==> config.mk <==
export PLATFORM = asap7
export DESIGN_NAME = sc_regcountdown_time
export DESIGN_NICKNAME = d
export VERILOG_FILES = /design/src/rtl/sc_time_pkg.sv /design/src/rtl/sc_tick_prescaler.sv /design/src/rtl/sc_regcountdown_time.sv
export SDC_FILE = /design/constraint.sdc
export NUM_CORES = 1
export LEC_CHECK = 0
export BUFFER_PORTS_ARGS = -buffer_cell BUFx2_ASAP7_75t_R
export CELL_PAD_IN_SITES_DETAIL_PLACEMENT = 2
export CELL_PAD_IN_SITES_GLOBAL_PLACEMENT = 2
export CORE_MARGIN = 3
export CORE_UTILIZATION = 44
export CORNER = TC
export DETAILED_ROUTE_END_ITERATION = 10
export GPL_TIMING_DRIVEN = 0
export PLACE_DENSITY = 0.85
export SYNTH_ARGS = -nofsm -noshare
export SYNTH_HDL_FRONTEND = slang
export SYNTH_SLANG_ARGS = --single-unit
==> constraint.sdc <==
# times in ps, capacitances in fF
create_clock -name SC_RegCOUNTDOWN_Time_CLOCK_50 -period 415 [get_ports SC_RegCOUNTDOWN_Time_CLOCK_50]
set_input_delay 62.25 -clock SC_RegCOUNTDOWN_Time_CLOCK_50 [delete_from_list [all_inputs] [get_ports SC_RegCOUNTDOWN_Time_CLOCK_50]]
set_output_delay 62.25 -clock SC_RegCOUNTDOWN_Time_CLOCK_50 [all_outputs]
set_load 1 [all_outputs]
==> src/rtl/sc_time_pkg.sv <==
// Shared time-base definitions for the game-time countdown register.
package sc_time_pkg;

   localparam logic [1:0] StateEncIdle    = 2'd0;
   localparam logic [1:0] StateEncRun     = 2'd1;
   localparam logic [1:0] StateEncPause   = 2'd2;
   localparam logic [1:0] StateEncExpired = 2'd3;

   typedef enum logic [1:0] {
      stIdle    = StateEncIdle,
      stRun     = StateEncRun,
      stPause   = StateEncPause,
      stExpired = StateEncExpired
   } countdownStateT;

   // CLOCK_50 cycles per second of game time.
   localparam int unsigned DefaultPrescaler = 50_000_000;
   // Short time base used by simulation benches.
   localparam int unsigned SimPrescaler     = 4;

endpackage

==> src/rtl/sc_tick_prescaler.sv <==
// Free-running modulo-Prescaler counter with synchronous clear, enable and
// a registered active-low wrap strobe.
module sc_tick_prescaler
   import sc_time_pkg::*;
#(
   parameter int unsigned Prescaler = DefaultPrescaler
) (
   input  logic SC_TickPrescaler_CLOCK_50,
   input  logic SC_TickPrescaler_clear_InHigh,
   input  logic SC_TickPrescaler_enable_InHigh,
   output logic SC_TickPrescaler_atTerminal_c,
   output logic SC_TickPrescaler_wrap_OutLow
);

   localparam int unsigned CountW = (Prescaler > 1) ? $clog2(Prescaler) : 1;

   logic [CountW-1:0] countQ;

   // Last phase of the period; the owner decides whether it is consumed.
   assign SC_TickPrescaler_atTerminal_c = (countQ == CountW'(Prescaler - 1));

   // Phase counter and wrap strobe; clear dominates enable.
   always_ff @(posedge SC_TickPrescaler_CLOCK_50) begin
      if (SC_TickPrescaler_clear_InHigh) begin
         countQ                       <= '0;
         SC_TickPrescaler_wrap_OutLow <= 1'b1;
      end else if (SC_TickPrescaler_enable_InHigh) begin
         if (SC_TickPrescaler_atTerminal_c) begin
            countQ <= '0;
         end else begin
            countQ <= countQ + CountW'(1);
         end
         SC_TickPrescaler_wrap_OutLow <= ~SC_TickPrescaler_atTerminal_c;
      end else begin
         SC_TickPrescaler_wrap_OutLow <= 1'b1;
      end
   end

endmodule

==> src/rtl/sc_regcountdown_time.sv <==
// Game-time countdown register: loads INIT on start, decrements once per
// prescaled period while running, and flags expiry at zero.
module sc_regcountdown_time
   import sc_time_pkg::*;
#(
   parameter int unsigned                     RegCOUNTDOWN_DATAWIDTH = 8,
   parameter logic [RegCOUNTDOWN_DATAWIDTH-1:0] RegCOUNTDOWN_INIT      = RegCOUNTDOWN_DATAWIDTH'(99),
   parameter int unsigned                     RegCOUNTDOWN_PRESCALER = DefaultPrescaler
) (
   input  logic                              SC_RegCOUNTDOWN_Time_CLOCK_50,
   input  logic                              SC_RegCOUNTDOWN_Time_RESET_InHigh,
   input  logic                              SC_RegCOUNTDOWN_Time_start_InLow,
   input  logic                              SC_RegCOUNTDOWN_Time_pause_InLow,
   output logic [RegCOUNTDOWN_DATAWIDTH-1:0] SC_RegCOUNTDOWN_Time_data_OutBUS,
   output logic                              SC_RegCOUNTDOWN_Time_tick_OutLow,
   output logic                              SC_RegCOUNTDOWN_Time_expired_OutHigh
);

   localparam int unsigned DataW = RegCOUNTDOWN_DATAWIDTH;

   countdownStateT   stateQ;
   countdownStateT   stateD;
   logic [DataW-1:0] dataQ;
   logic             expiredQ;
   logic             initIsZero_c;
   logic             prescClear_c;
   logic             countEn_c;
   logic             atTerminal_c;
   logic             advance_c;
   logic             lastStep_c;
   logic             tickLow;

   assign initIsZero_c = (RegCOUNTDOWN_INIT == '0);

   // Start reloads the time base; reset does the same.
   assign prescClear_c = SC_RegCOUNTDOWN_Time_RESET_InHigh | ~SC_RegCOUNTDOWN_Time_start_InLow;

   // The time base advances on every edge that sees pause released while
   // counting, including the edge that leaves PAUSE.
   assign countEn_c  = SC_RegCOUNTDOWN_Time_start_InLow & SC_RegCOUNTDOWN_Time_pause_InLow &
                       ((stateQ == stRun) | (stateQ == stPause));
   assign advance_c  = countEn_c & atTerminal_c & (dataQ != '0);
   assign lastStep_c = advance_c & (dataQ == DataW'(1));

   sc_tick_prescaler #(
      .Prescaler (RegCOUNTDOWN_PRESCALER)
   ) u_tickPrescaler (
      .SC_TickPrescaler_CLOCK_50      (SC_RegCOUNTDOWN_Time_CLOCK_50),
      .SC_TickPrescaler_clear_InHigh  (prescClear_c),
      .SC_TickPrescaler_enable_InHigh (countEn_c),
      .SC_TickPrescaler_atTerminal_c  (atTerminal_c),
      .SC_TickPrescaler_wrap_OutLow   (tickLow)
   );

   // State register.
   always_ff @(posedge SC_RegCOUNTDOWN_Time_CLOCK_50) begin
      if (SC_RegCOUNTDOWN_Time_RESET_InHigh) begin
         stateQ <= stIdle;
      end else begin
         stateQ <= stateD;
      end
   end

   // Next-state logic: start overrides everything below reset.
   always_comb begin
      stateD = stateQ;
      if (!SC_RegCOUNTDOWN_Time_start_InLow) begin
         stateD = initIsZero_c ? stExpired : stRun;
      end else begin
         case (stateQ)
            stIdle: begin
               stateD = stIdle;
            end
            stRun: begin
               if (!SC_RegCOUNTDOWN_Time_pause_InLow) begin
                  stateD = stPause;
               end else if (lastStep_c) begin
                  stateD = stExpired;
               end
            end
            stPause: begin
               if (SC_RegCOUNTDOWN_Time_pause_InLow) begin
                  stateD = lastStep_c ? stExpired : stRun;
               end
            end
            stExpired: begin
               stateD = stExpired;
            end
            default: begin
               stateD = stIdle;
            end
         endcase
      end
   end

   // Remaining-time register; saturates at zero.
   always_ff @(posedge SC_RegCOUNTDOWN_Time_CLOCK_50) begin
      if (SC_RegCOUNTDOWN_Time_RESET_InHigh || !SC_RegCOUNTDOWN_Time_start_InLow) begin
         dataQ <= RegCOUNTDOWN_INIT;
      end else if (advance_c) begin
         dataQ <= dataQ - DataW'(1);
      end
   end

   // Expiry flag, registered alongside the state it reports.
   always_ff @(posedge SC_RegCOUNTDOWN_Time_CLOCK_50) begin
      if (SC_RegCOUNTDOWN_Time_RESET_InHigh) begin
         expiredQ <= 1'b0;
      end else begin
         expiredQ <= (stateD == stExpired);
      end
   end

   assign SC_RegCOUNTDOWN_Time_data_OutBUS     = dataQ;
   assign SC_RegCOUNTDOWN_Time_tick_OutLow     = tickLow;
   assign SC_RegCOUNTDOWN_Time_expired_OutHigh = expiredQ;

endmodule
==> asap7_excerpts/config.mk <==
# Excerpt of asap7/config.mk
# A value set with ?= is a default, which the design's own settings replace.
export DONT_USE_CELLS          = *x1p*_ASAP7* *xp*_ASAP7*
export DONT_USE_CELLS          += SDF* ICG*
export MIN_ROUTING_LAYER       ?= M2
export MIN_CLK_ROUTING_LAYER   ?= M4
export MAX_ROUTING_LAYER       ?= M7
==> asap7_excerpts/tech.lef <==
# Excerpt of asap7/lef/asap7_tech_1x_201209.lef
LAYER M2
  TYPE ROUTING ;
  DIRECTION HORIZONTAL ;
  WIDTH 0.018 ;
  PITCH 0.045 0.036 ;
END M2
LAYER M3
  TYPE ROUTING ;
  DIRECTION VERTICAL ;
  PITCH 0.036 ;
  WIDTH 0.018 ;
END M3
LAYER M4
  TYPE ROUTING ;
  DIRECTION HORIZONTAL ;
  PITCH 0.048 ;
  WIDTH 0.024 ;
END M4
LAYER M5
  TYPE ROUTING ;
  DIRECTION VERTICAL ;
  PITCH 0.048 ;
  WIDTH 0.024 ;
END M5
LAYER M6
  TYPE ROUTING ;
  DIRECTION HORIZONTAL ;
  PITCH 0.064 ;
  WIDTH 0.032 ;
END M6
LAYER M7
  TYPE ROUTING ;
  DIRECTION VERTICAL ;
  PITCH 0.064 ;
  WIDTH 0.032 ;
  TYPE ROUTING ;
  DIRECTION VERTICAL ;
END M7
# Excerpt of asap7/lef/asap7sc7p5t_28_R_1x_220121a.lef
SITE asap7sc7p5t
  CLASS CORE ;
  SIZE 0.054 BY 0.270 ;
END asap7sc7p5t
==> asap7_excerpts/setRC.tcl <==
# Excerpt of asap7/setRC.tcl
# Resistance in kohm and capacitance in fF, per um of wire. Final timing uses extracted values instead.
set_layer_rc -layer M2 -resistance 4.62311E-02 -capacitance 1.84542E-01
set_layer_rc -layer M3 -resistance 3.63251E-02 -capacitance 1.53955E-01
set_layer_rc -layer M4 -resistance 2.03083E-02 -capacitance 1.89434E-01
set_layer_rc -layer M5 -resistance 1.93005E-02 -capacitance 1.71593E-01
set_layer_rc -layer M6 -resistance 1.18619E-02 -capacitance 1.76146E-01
set_layer_rc -layer M7 -resistance 1.25311E-02 -capacitance 1.47030E-01
set_wire_rc -signal -resistance 3.23151E-02 -capacitance 1.73323E-01
set_wire_rc -clock -resistance 5.13971E-02 -capacitance 1.44549E-01
==> asap7_excerpts/cells.lib <==
/* Parts of the Liberty data used for synthesis and timing (excerpt, values as in the source).
   Cells: for some kinds of gate, the type with the most instances after synthesis. It also covers
   part of the worst setup path after layout. Some of that path's arcs have their delay table, in
   full. Of an arc's conditions, only those that set its delay on the path are kept. Units and
   nominal conditions, the same in each file, are given once. Other cells, attributes and tables are
   omitted. */
/* asap7/lib/NLDM/asap7sc7p5t_INVBUF_RVT_TT_nldm_220122.lib.gz */
library (asap7sc7p5t_INVBUF_RVT_TT_nldm_211120) {
  delay_model : table_lookup;
  capacitive_load_unit (1,ff);
  leakage_power_unit : "1pW";
  time_unit : "1ps";
  voltage_unit : "1V";
  nom_temperature : 25;
  nom_voltage : 0.7;
  operating_conditions (PVT_0P7V_25C) {
    process : 1;
    temperature : 25;
    voltage : 0.7;
  }
  lu_table_template (delay_template_7x7_x1) {
    variable_1 : input_net_transition;
    variable_2 : total_output_net_capacitance;
  }
  cell (BUFx6f_ASAP7_75t_R) {
    area : 0.1458;
    pin (Y) {
      direction : output;
      function : "A";
      timing () {
        related_pin : "A";
        timing_sense : positive_unate;
        timing_type : combinational;
        cell_fall (delay_template_7x7_x1) {
          index_1 ("5, 10, 20, 40, 80, 160, 320");
          index_2 ("2.88, 5.76, 11.52, 23.04, 46.08, 92.16, 184.32");
          values ( \
            "15.8558, 18.1043, 21.8641, 28.5753, 41.4033, 66.7055, 117.228", \
            "17.6858, 19.9362, 23.7036, 30.4251, 43.2495, 68.5685, 119.083", \
            "21.2604, 23.4789, 27.2467, 33.9522, 46.7578, 72.028, 122.543", \
            "27.2737, 29.6023, 33.501, 40.2615, 53.0502, 78.4474, 128.971", \
            "35.5785, 38.1133, 42.1747, 49.1103, 61.9839, 87.2891, 137.748", \
            "46.8189, 49.6562, 54.0969, 61.3466, 74.2953, 99.6163, 150.213", \
            "62.2754, 65.5446, 70.569, 78.3292, 91.6669, 116.761, 167" \
          );
        }
      }
    }
    pin (A) {
      direction : input;
      capacitance : 1.20287;
      rise_capacitance : 1.20169;
      fall_capacitance : 1.20287;
    }
  }
  cell (INVx1_ASAP7_75t_R) {
    area : 0.04374;
    leakage_power () {
      value : 51.1588;
    }
    pin (Y) {
      direction : output;
      function : "!A";
    }
    pin (A) {
      direction : input;
      capacitance : 0.619928;
      rise_capacitance : 0.619928;
      fall_capacitance : 0.619647;
    }
  }
}
/* asap7/lib/NLDM/asap7sc7p5t_SEQ_RVT_TT_nldm_220123.lib */
library (asap7sc7p5t_SEQ_RVT_TT_nldm_220123) {
  cell (DFFHQNx1_ASAP7_75t_R) {
    area : 0.2916;
    leakage_power () {
      value : 229.737;
    }
    pin (QN) {
      direction : output;
      function : "IQN";
    }
    pin (CLK) {
      direction : input;
      capacitance : 0.474736;
      rise_capacitance : 0.474467;
      fall_capacitance : 0.474736;
    }
    pin (D) {
      direction : input;
      capacitance : 0.558822;
      rise_capacitance : 0.558822;
      fall_capacitance : 0.555706;
    }
    ff (IQN,IQNN) {
      clocked_on : "CLK";
      next_state : "!D";
    }
  }
}
/* asap7/lib/NLDM/asap7sc7p5t_SIMPLE_RVT_TT_nldm_211120.lib.gz */
library (asap7sc7p5t_SIMPLE_RVT_TT_nldm_211120) {
  lu_table_template (delay_template_7x7_x1) {
    variable_1 : input_net_transition;
    variable_2 : total_output_net_capacitance;
  }
  cell (AND2x4_ASAP7_75t_R) {
    area : 0.1458;
    pin (Y) {
      direction : output;
      function : "(A * B)";
      timing () {
        related_pin : "B";
        timing_sense : positive_unate;
        timing_type : combinational;
        cell_rise (delay_template_7x7_x1) {
          index_1 ("5, 10, 20, 40, 80, 160, 320");
          index_2 ("2.88, 5.76, 11.52, 23.04, 46.08, 92.16, 184.32");
          values ( \
            "18.6756, 22.2682, 28.5449, 40.2857, 63.2685, 109.031, 200.424", \
            "20.1789, 23.7591, 30.0405, 41.7883, 64.7817, 110.548, 201.936", \
            "23.3771, 26.9482, 33.2286, 44.9868, 67.9941, 113.772, 205.17", \
            "28.2726, 31.9331, 38.3142, 50.109, 73.11, 118.879, 210.289", \
            "34.775, 38.4717, 44.768, 56.6828, 79.77, 125.643, 216.998", \
            "43.2358, 47.1337, 53.5716, 65.3114, 88.4222, 134.665, 225.958", \
            "53.4335, 57.8262, 64.5998, 76.3532, 99.2799, 145.099, 236.736" \
          );
        }
      }
    }
    pin (A) {
      direction : input;
      capacitance : 1.02282;
      rise_capacitance : 1.02282;
      fall_capacitance : 1.00014;
    }
    pin (B) {
      direction : input;
      capacitance : 0.986417;
      rise_capacitance : 0.98545;
      fall_capacitance : 0.986417;
    }
  }
  cell (AND3x1_ASAP7_75t_R) {
    area : 0.08748;
    leakage_power () {
      value : 100.76;
    }
    pin (Y) {
      direction : output;
      function : "(A * B * C)";
    }
    pin (A) {
      direction : input;
      capacitance : 0.589755;
      rise_capacitance : 0.589102;
      fall_capacitance : 0.589755;
    }
    pin (B) {
      direction : input;
      capacitance : 0.553015;
      rise_capacitance : 0.553015;
      fall_capacitance : 0.541101;
    }
    pin (C) {
      direction : input;
      capacitance : 0.55229;
      rise_capacitance : 0.55229;
      fall_capacitance : 0.539277;
    }
  }
  cell (NAND2x1_ASAP7_75t_R) {
    area : 0.08748;
    leakage_power () {
      value : 91.2355;
    }
    pin (Y) {
      direction : output;
      function : "(!A) + (!B)";
    }
    pin (A) {
      direction : input;
      capacitance : 0.990183;
      rise_capacitance : 0.990183;
      fall_capacitance : 0.953971;
    }
    pin (B) {
      direction : input;
      capacitance : 0.990331;
      rise_capacitance : 0.988843;
      fall_capacitance : 0.990331;
    }
  }
  cell (OR3x1_ASAP7_75t_R) {
    area : 0.08748;
    leakage_power () {
      value : 98.7865;
    }
    pin (Y) {
      direction : output;
      function : "(A) + (B) + (C)";
    }
    pin (A) {
      direction : input;
      capacitance : 0.591509;
      rise_capacitance : 0.591509;
      fall_capacitance : 0.589412;
    }
    pin (B) {
      direction : input;
      capacitance : 0.553062;
      rise_capacitance : 0.541743;
      fall_capacitance : 0.553062;
    }
    pin (C) {
      direction : input;
      capacitance : 0.553348;
      rise_capacitance : 0.540973;
      fall_capacitance : 0.553348;
    }
  }
  cell (XNOR2x1_ASAP7_75t_R) {
    area : 0.17496;
    pin (Y) {
      direction : output;
      function : "(A * B) + (!A * !B)";
      timing () {
        related_pin : "B";
        timing_sense : positive_unate;
        timing_type : combinational;
        when : "A";
        cell_fall (delay_template_7x7_x1) {
          index_1 ("5, 10, 20, 40, 80, 160, 320");
          index_2 ("0.72, 1.44, 2.88, 5.76, 11.52, 23.04, 46.08");
          values ( \
            "17.3507, 19.8004, 24.2503, 32.6754, 49.1452, 81.8777, 147.213", \
            "19.1761, 21.5968, 26.0556, 34.4887, 50.9703, 83.7253, 149.04", \
            "22.696, 25.1206, 29.5674, 38.0097, 54.4997, 87.2699, 152.594", \
            "28.4958, 30.9651, 35.5032, 43.9435, 60.4816, 93.2513, 158.608", \
            "36.5114, 39.0664, 43.6352, 52.0927, 68.6626, 101.473, 166.807", \
            "47.3347, 50.1134, 54.8961, 63.4127, 79.9219, 112.735, 178.112", \
            "62.1633, 65.3265, 70.4781, 79.2042, 95.6688, 128.389, 193.74" \
          );
        }
      }
    }
    pin (A) {
      direction : input;
      capacitance : 1.51956;
      rise_capacitance : 1.48636;
      fall_capacitance : 1.51956;
    }
    pin (B) {
      direction : input;
      capacitance : 1.51635;
      rise_capacitance : 1.50544;
      fall_capacitance : 1.51635;
    }
  }
}
Word-level counts from Yosys, hierarchy flattened
Index checks and enable logic that the tools add are counted. Widths: inputs -> output; s select.

Flip-flop bits (word level): 38. Latch bits: 0. Bits in writable memories: 0. ROM bits: 0. Memories: 0.

Add/subtract/negate cells: 2. Multipliers: 0. Div/mod/pow operators: 0. Order comparisons: 0. Equality and inequality tests: 6. Shift operators: 0. Mux-type cells: 7. Bitwise operators: 10. Reductions and logical operators: 5.

Operator list (number): $add 26x1->26 const B (1); $eq 26x26->1 const B (1); $mux 26 (1); $mux 2 (5); $eq 8x1->1 const B (1); $pmux 2 s4 (1); $reduce_bool 8->1 (1); $sub 8x1->8 const B (1); $eq 2x2->1 const B (3); $and 1x1->1 (5); $not 1->1 (3); $eq 2x1->1 const B (1); $logic_not 2->1 (1); $or 1x1->1 (2); $reduce_or 2->1 (1); $logic_not 1->1 (1); $logic_or 1x1->1 (1).

Longest topological paths before layout
Depth in word-level cells: 11. Mapped depth: 7. Mapped depth without buffers: 5.

Cells and area by module
From an unflattened synthesis, not the netlist that was laid out.

Cell total of the unflattened synthesis: 216. Area, all modules: 28.796 um2.

Modules (own cells, without submodules): sc_tick_prescaler (times used 1, cells an instance 142, area an instance 19.537 um2, seq. area each 7.873 um2); sc_regcountdown_time (times used 1, cells an instance 74, area an instance 9.258 um2, seq. area each 3.208 um2).

Least setup slack after synthesis
No wires, ideal clock.

Path kind: reg-to-reg. Start point: register stateQ[1]. End point: register u_tickPrescaler.countQ[15]. Setup time: 14.2 ps. Data arrival time: 282.9 ps. Setup slack: 117.9 ps. Cell stages (with the launch flop): 7. Buffers on the path: 1. Clock period less this slack: 297.1 ps. Cells stage by stage: DFFHQNx1 > XNOR2x1 > OR4x1 > BUFx6f > OR5x1 > XOR2x2 > AND2x4.

Cells in the longest elaborated chain, start to end: 3. Elaborated cells between the ends (all ways): 4. Classes of those cells: 2 x eq/ne; 2 x bitwise.

Ends and longest elaborated chain: start: declaration (RTL line sc_regcountdown_time.sv:21) `countdownStateT stateQ;`; start signal: assignment (RTL line sc_regcountdown_time.sv:58) `stateQ <= stIdle;`; start signal: assignment (RTL line sc_regcountdown_time.sv:60) `stateQ <= stateD;`; $eq 2x1->1 or $eq 2x2->1 (tied branches) (RTL line sc_regcountdown_time.sv:41) `((stateQ == stRun) | (stateQ == stPause));`; $or 1x1->1 (*) (RTL line sc_regcountdown_time.sv:41); $and 1x1->1 (*) (RTL line sc_regcountdown_time.sv:40) `assign countEn_c = SC_RegCOUNTDOWN_Time_start_InLow & SC_RegCOUNTDOWN_Time_pause_InLow &`; end signal: assignment (RTL line sc_tick_prescaler.sv:31) `countQ <= countQ + CountW'(1);`; end: declaration (RTL line sc_tick_prescaler.sv:17) `logic [CountW-1:0] countQ;`.

Mark *: on every way between the ends. The rest lies on a longest branch, timed or not. A chain may end at the register's enable or synchronous reset.

Worst setup path after layout
Same ends and word-level chain as after synthesis.

The excerpt's cells in the synthesized netlist
Instances and area: DFFHQNx1 (number 38, area of all instances 11.081 um2); INVx1 (number 24, area of all instances 1.050 um2); AND3x1 (number 17, area of all instances 1.487 um2); OR3x1 (number 14, area of all instances 1.225 um2); NAND2x1 (number 12, area of all instances 1.050 um2); AND2x4 (number 3, area of all instances 0.437 um2); BUFx6f (number 2, area of all instances 0.292 um2); XNOR2x1 (number 1, area of all instances 0.175 um2); other types (25) (number 112, area of all instances 13.501 um2); all cells (number 223, area of all instances 30.297 um2).

Slew, load and delay along the final worst setup path
Extracted parasitics: loads include the wires, and delays are computed at the effective capacitance, not at the whole load.

Path kind: reg-to-reg. Launch clock arrival: 53.4 ps.

Arc by arc: DFFHQNx1 (timing arc CLK->QN, transitions rise->fall, input wire delay 0.0 ps, input transition 36.2 ps, output load 4.89 fF, arc delay 76.9 ps); XNOR2x1 (timing arc B->Y, transitions fall->fall, input wire delay 0.4 ps, input transition 50.3 ps, output load 2.90 fF, arc delay 37.6 ps); OR4x1 (timing arc D->Y, transitions fall->fall, input wire delay 0.1 ps, input transition 30.1 ps, output load 3.38 fF, arc delay 53.7 ps); BUFx6f (timing arc A->Y, transitions fall->fall, input wire delay 0.2 ps, input transition 33.2 ps, output load 12.75 fF, arc delay 31.4 ps); OR5x1 (timing arc B->Y, transitions fall->fall, input wire delay 2.2 ps, input transition 21.9 ps, output load 1.96 fF, arc delay 50.9 ps); XOR2x2 (timing arc B->Y, transitions fall->rise, input wire delay 0.3 ps, input transition 26.0 ps, output load 1.11 fF, arc delay 38.6 ps); AND2x4 (timing arc B->Y, transitions rise->rise, input wire delay 0.1 ps, input transition 11.3 ps, output load 0.72 fF, arc delay 17.9 ps).

Data arrival time: 363.8 ps. Data required time: 458.9 ps. Setup slack: 95.0 ps.

==> reports/qor.csv <==
metric,value,unit
ys_async_sr_fraction,0,%
grt_max_degree,12,
multi_input_area,17.4,µm²
required,459,ps
p_leak,29.0,nW
finalHoldViolations,0,
min_path_type,in -> reg,
synth-adder-area-share,0.433,%
netlist_area,30.3,µm²
timing.max_cap.violations,0,
gr-usage-all-layers,3.87,%
max_slew_margin,70.0,%
dpl.hpwl,483,µm
period_minus_slack,320,ps
io_pins,14,
nNetsFinal,247,
finalSetupTns,0,ps
routed_wl,644,µm
postCtsSetupRepairBufs,0,
via_per_inst,6.86,
coreArea,64.7,µm²
fp.dieH,14.3,µm
grt_overflow,0,
clock_latency,54,ps
ys_seq_elements,38,
cpPeakStageDelay,77,ps
regArea,11.1,µm²
ys_types,33,
synthCells,223,
cts.reportedPaths.clkPinSlew,36,ps
rows,29,
ir_worst_vdd,1.24,mV
grt_pass1_wl,1060,µm
cts_hold_buffers,0,
cp_data_arrival_time,364,ps
place.port_buffers,13,
path_cells,XNOR2x1 -> OR4x1 -> BUFx6f -> OR5x1 -> XOR2x2 -> AND2x4,
timing.final.max_slew_violations,0,
synth-compound-area-share,17.5,%
worstMarginPinSlew,96.1,ps
yosysSeqAreaShare,36.6,%
maxClockFrequency,3130,MHz
grt_pass1_vias,2072,
clock-skew-final,4.81,ps
die-area,204,µm²
ant_nets,0,
cp-start-kind,flip-flop,
cts-resized-gates,0,
power.density,5360,nW/µm²
cp_num_buf_inv,1,
path_class,reg -> reg,
clockBufferDepth,2,
htree_levels,2,
cp_top_family,simple AND/OR/NAND/NOR gates,
yosys_warnings,1,
cts_tree,built,
synth_top_area_cell,DFFHQNx1,
synth_top_area_share,36.6,%
initial_core_util,46.8,%
diodes,0,
die_w,14.3,µm
synth-xor-area-share,3.22,%
synth_ff_type,DFFHQNx1,
path_max_fanout,10,
drive_above_1_share,31.1,%
syn2layout_area_growth,11.2,%
drtIter0Drc,55,
syn_area_per_cell,0.136,µm²
synth_comb_area_leader,simple AND/OR/NAND/NOR gates,
worst_path_max_delay_cell,DFFHQNx1,
finalCritPeriodShare,77.1,%
clkSinkCount,38,
synth.area.top_cells,"DFFHQNx1 37%, AO31x2 6.2%, AND3x1 4.9%, OR3x1 4.0%, OAI21x1 3.8%",
setup-violations-final,0,
outcome,completed,
gp_congestion,0.534,
cts_root_buffer,BUFx2,
cp-end-kind,flip-flop,
final_util,52.1,%
cts_buffers,5,
drtPass1Iterations,4,
dr_total_vias,2071,
drc,0,
yosys.area_share.simple,36.1,%
synth_nets,227,
wl_per_cell,2.13,µm
rsz0062_at_grt,false,
fillerInstances,443,
final timing paths:
kind / slack [ps] / start / cells after the start / endpoint
setup / recovery: 95 / stateQ[1] / 6 / u_tickPrescaler.countQ[15]
hold / removal: 17 / SC_RegCOUNTDOWN_Time_RESET_InHigh / 2 / stateQ[0]
setup reg to reg: 95 / stateQ[1] / 6 / u_tickPrescaler.countQ[15]
hold reg to reg: 64 / u_tickPrescaler.countQ[5] / 2 / u_tickPrescaler.countQ[5]
layer usage:
| metal | GRT usage (%) | part of all wire (%) | routed length (µm) | vias to the layer above |
|---|---|---|---|---|
| M1 | - | - | - | 843 |
| M2 | 8.54 | 43 | 278 | 1160 |
| M3 | 7.54 | 49 | 313 | 50 |
| M4 | 1.69 | 5.7 | 37 | 18 |
| M5 | 0.942 | 2.3 | 15 | 0 |
| M6 | 0 | 0 | 0 | 0 |
| M7 | 0 | 0 | 0 | - |
power breakdown:
group          internal [mW]  switching, mW  leakage, nW  total [mW]
Combinational        0.00240        0.00418         19.8     0.00661
Sequential             0.108       0.000613         8.28       0.108
Clock                 0.0290         0.0367        0.853      0.0657
layout make-up:
type,count,share of cell area (%)
plain buffers,9,2.42
clock buffers,8,2.25
inverters,24,3.12
multi-input cells,152,51.5
flip-flops and latches,38,32.9
well taps,58,5.02
repair buffers,13,2.81
cells in the mapped netlist (2+ instances only):
library cell	instances
AND2x2	4
AND2x4	3
AND3x1	17
AND3x2	8
AND4x1	8
AND5x1	3
AO21x1	6
AO31x2	8
AOI211x1	2
BUFx2	6
BUFx6f	2
DFFHQNx1	38
INVx1	24
NAND2x1	12
NAND3x1	2
NOR2x1	7
NOR3x1	3
OA211x2	2
OA21x2	5
OA31x2	2
OAI21x1	10
OR2x2	6
OR3x1	14
OR4x1	11
OR5x1	9
XNOR2x2	2
XOR2x2	3
worst register-to-register path, stage delays in order, from the launching register on:
cell and delay, ps:
DFFHQNx1 77, XNOR2x1 38, OR4x1 54, BUFx6f 32
OR5x1 53, XOR2x2 39, AND2x4 18
layout by cell type (no fill, tap or decap), drive strengths merged:
cell	count
DFFHQN	38
OA21	5
NOR2	7
AO31	8
AND3	25
OA31	2
OA211	2
AOI21	1
INV	24
AND2	7
AND4	8
OR3	14
AO21	7
OR4	11
BUF	30
MAJ	1
AOI211	2
XOR2	3
OAI21	10
NAND3	2
NOR3	4
AND5	3
OR5	9
NAND2	12
XNOR2	3
OR2	6
state kept, by name, indices dropped and copies added (netlist names):
signal,flops
u_tickPrescaler.countQ,26
SC_RegCOUNTDOWN_Time_data_OutBUS,8
stateQ,2
SC_RegCOUNTDOWN_Time_expired_OutHigh,1
u_tickPrescaler.SC_TickPrescaler_wrap_OutLow,1
per-stage QoR:
stage                     cell area [µm²]  hold slack (ps)  power (mW)  cells  setup WS, ps
after floorplan                      30.3             58.4       0.118    223           118
after global placement               32.9             62.9       0.120    294           106
after detailed placement             32.9             64.5       0.120    294           103
after CTS                            33.7             15.2       0.181    302          95.4
after global routing                 33.7             13.7       0.184    302          85.8
final                                33.7             16.5       0.181    302          95.0
cell families after synthesis:
family / count (synthesis)
AND/OR/NAND/NOR: 108
flip-flops: 38
AO/OA/AOI/OAI: 37
buffers and inverters: 33
XOR/XNOR: 6
adder cells (fa/ha/maj): 1
(Power assumes the default switching activity.)
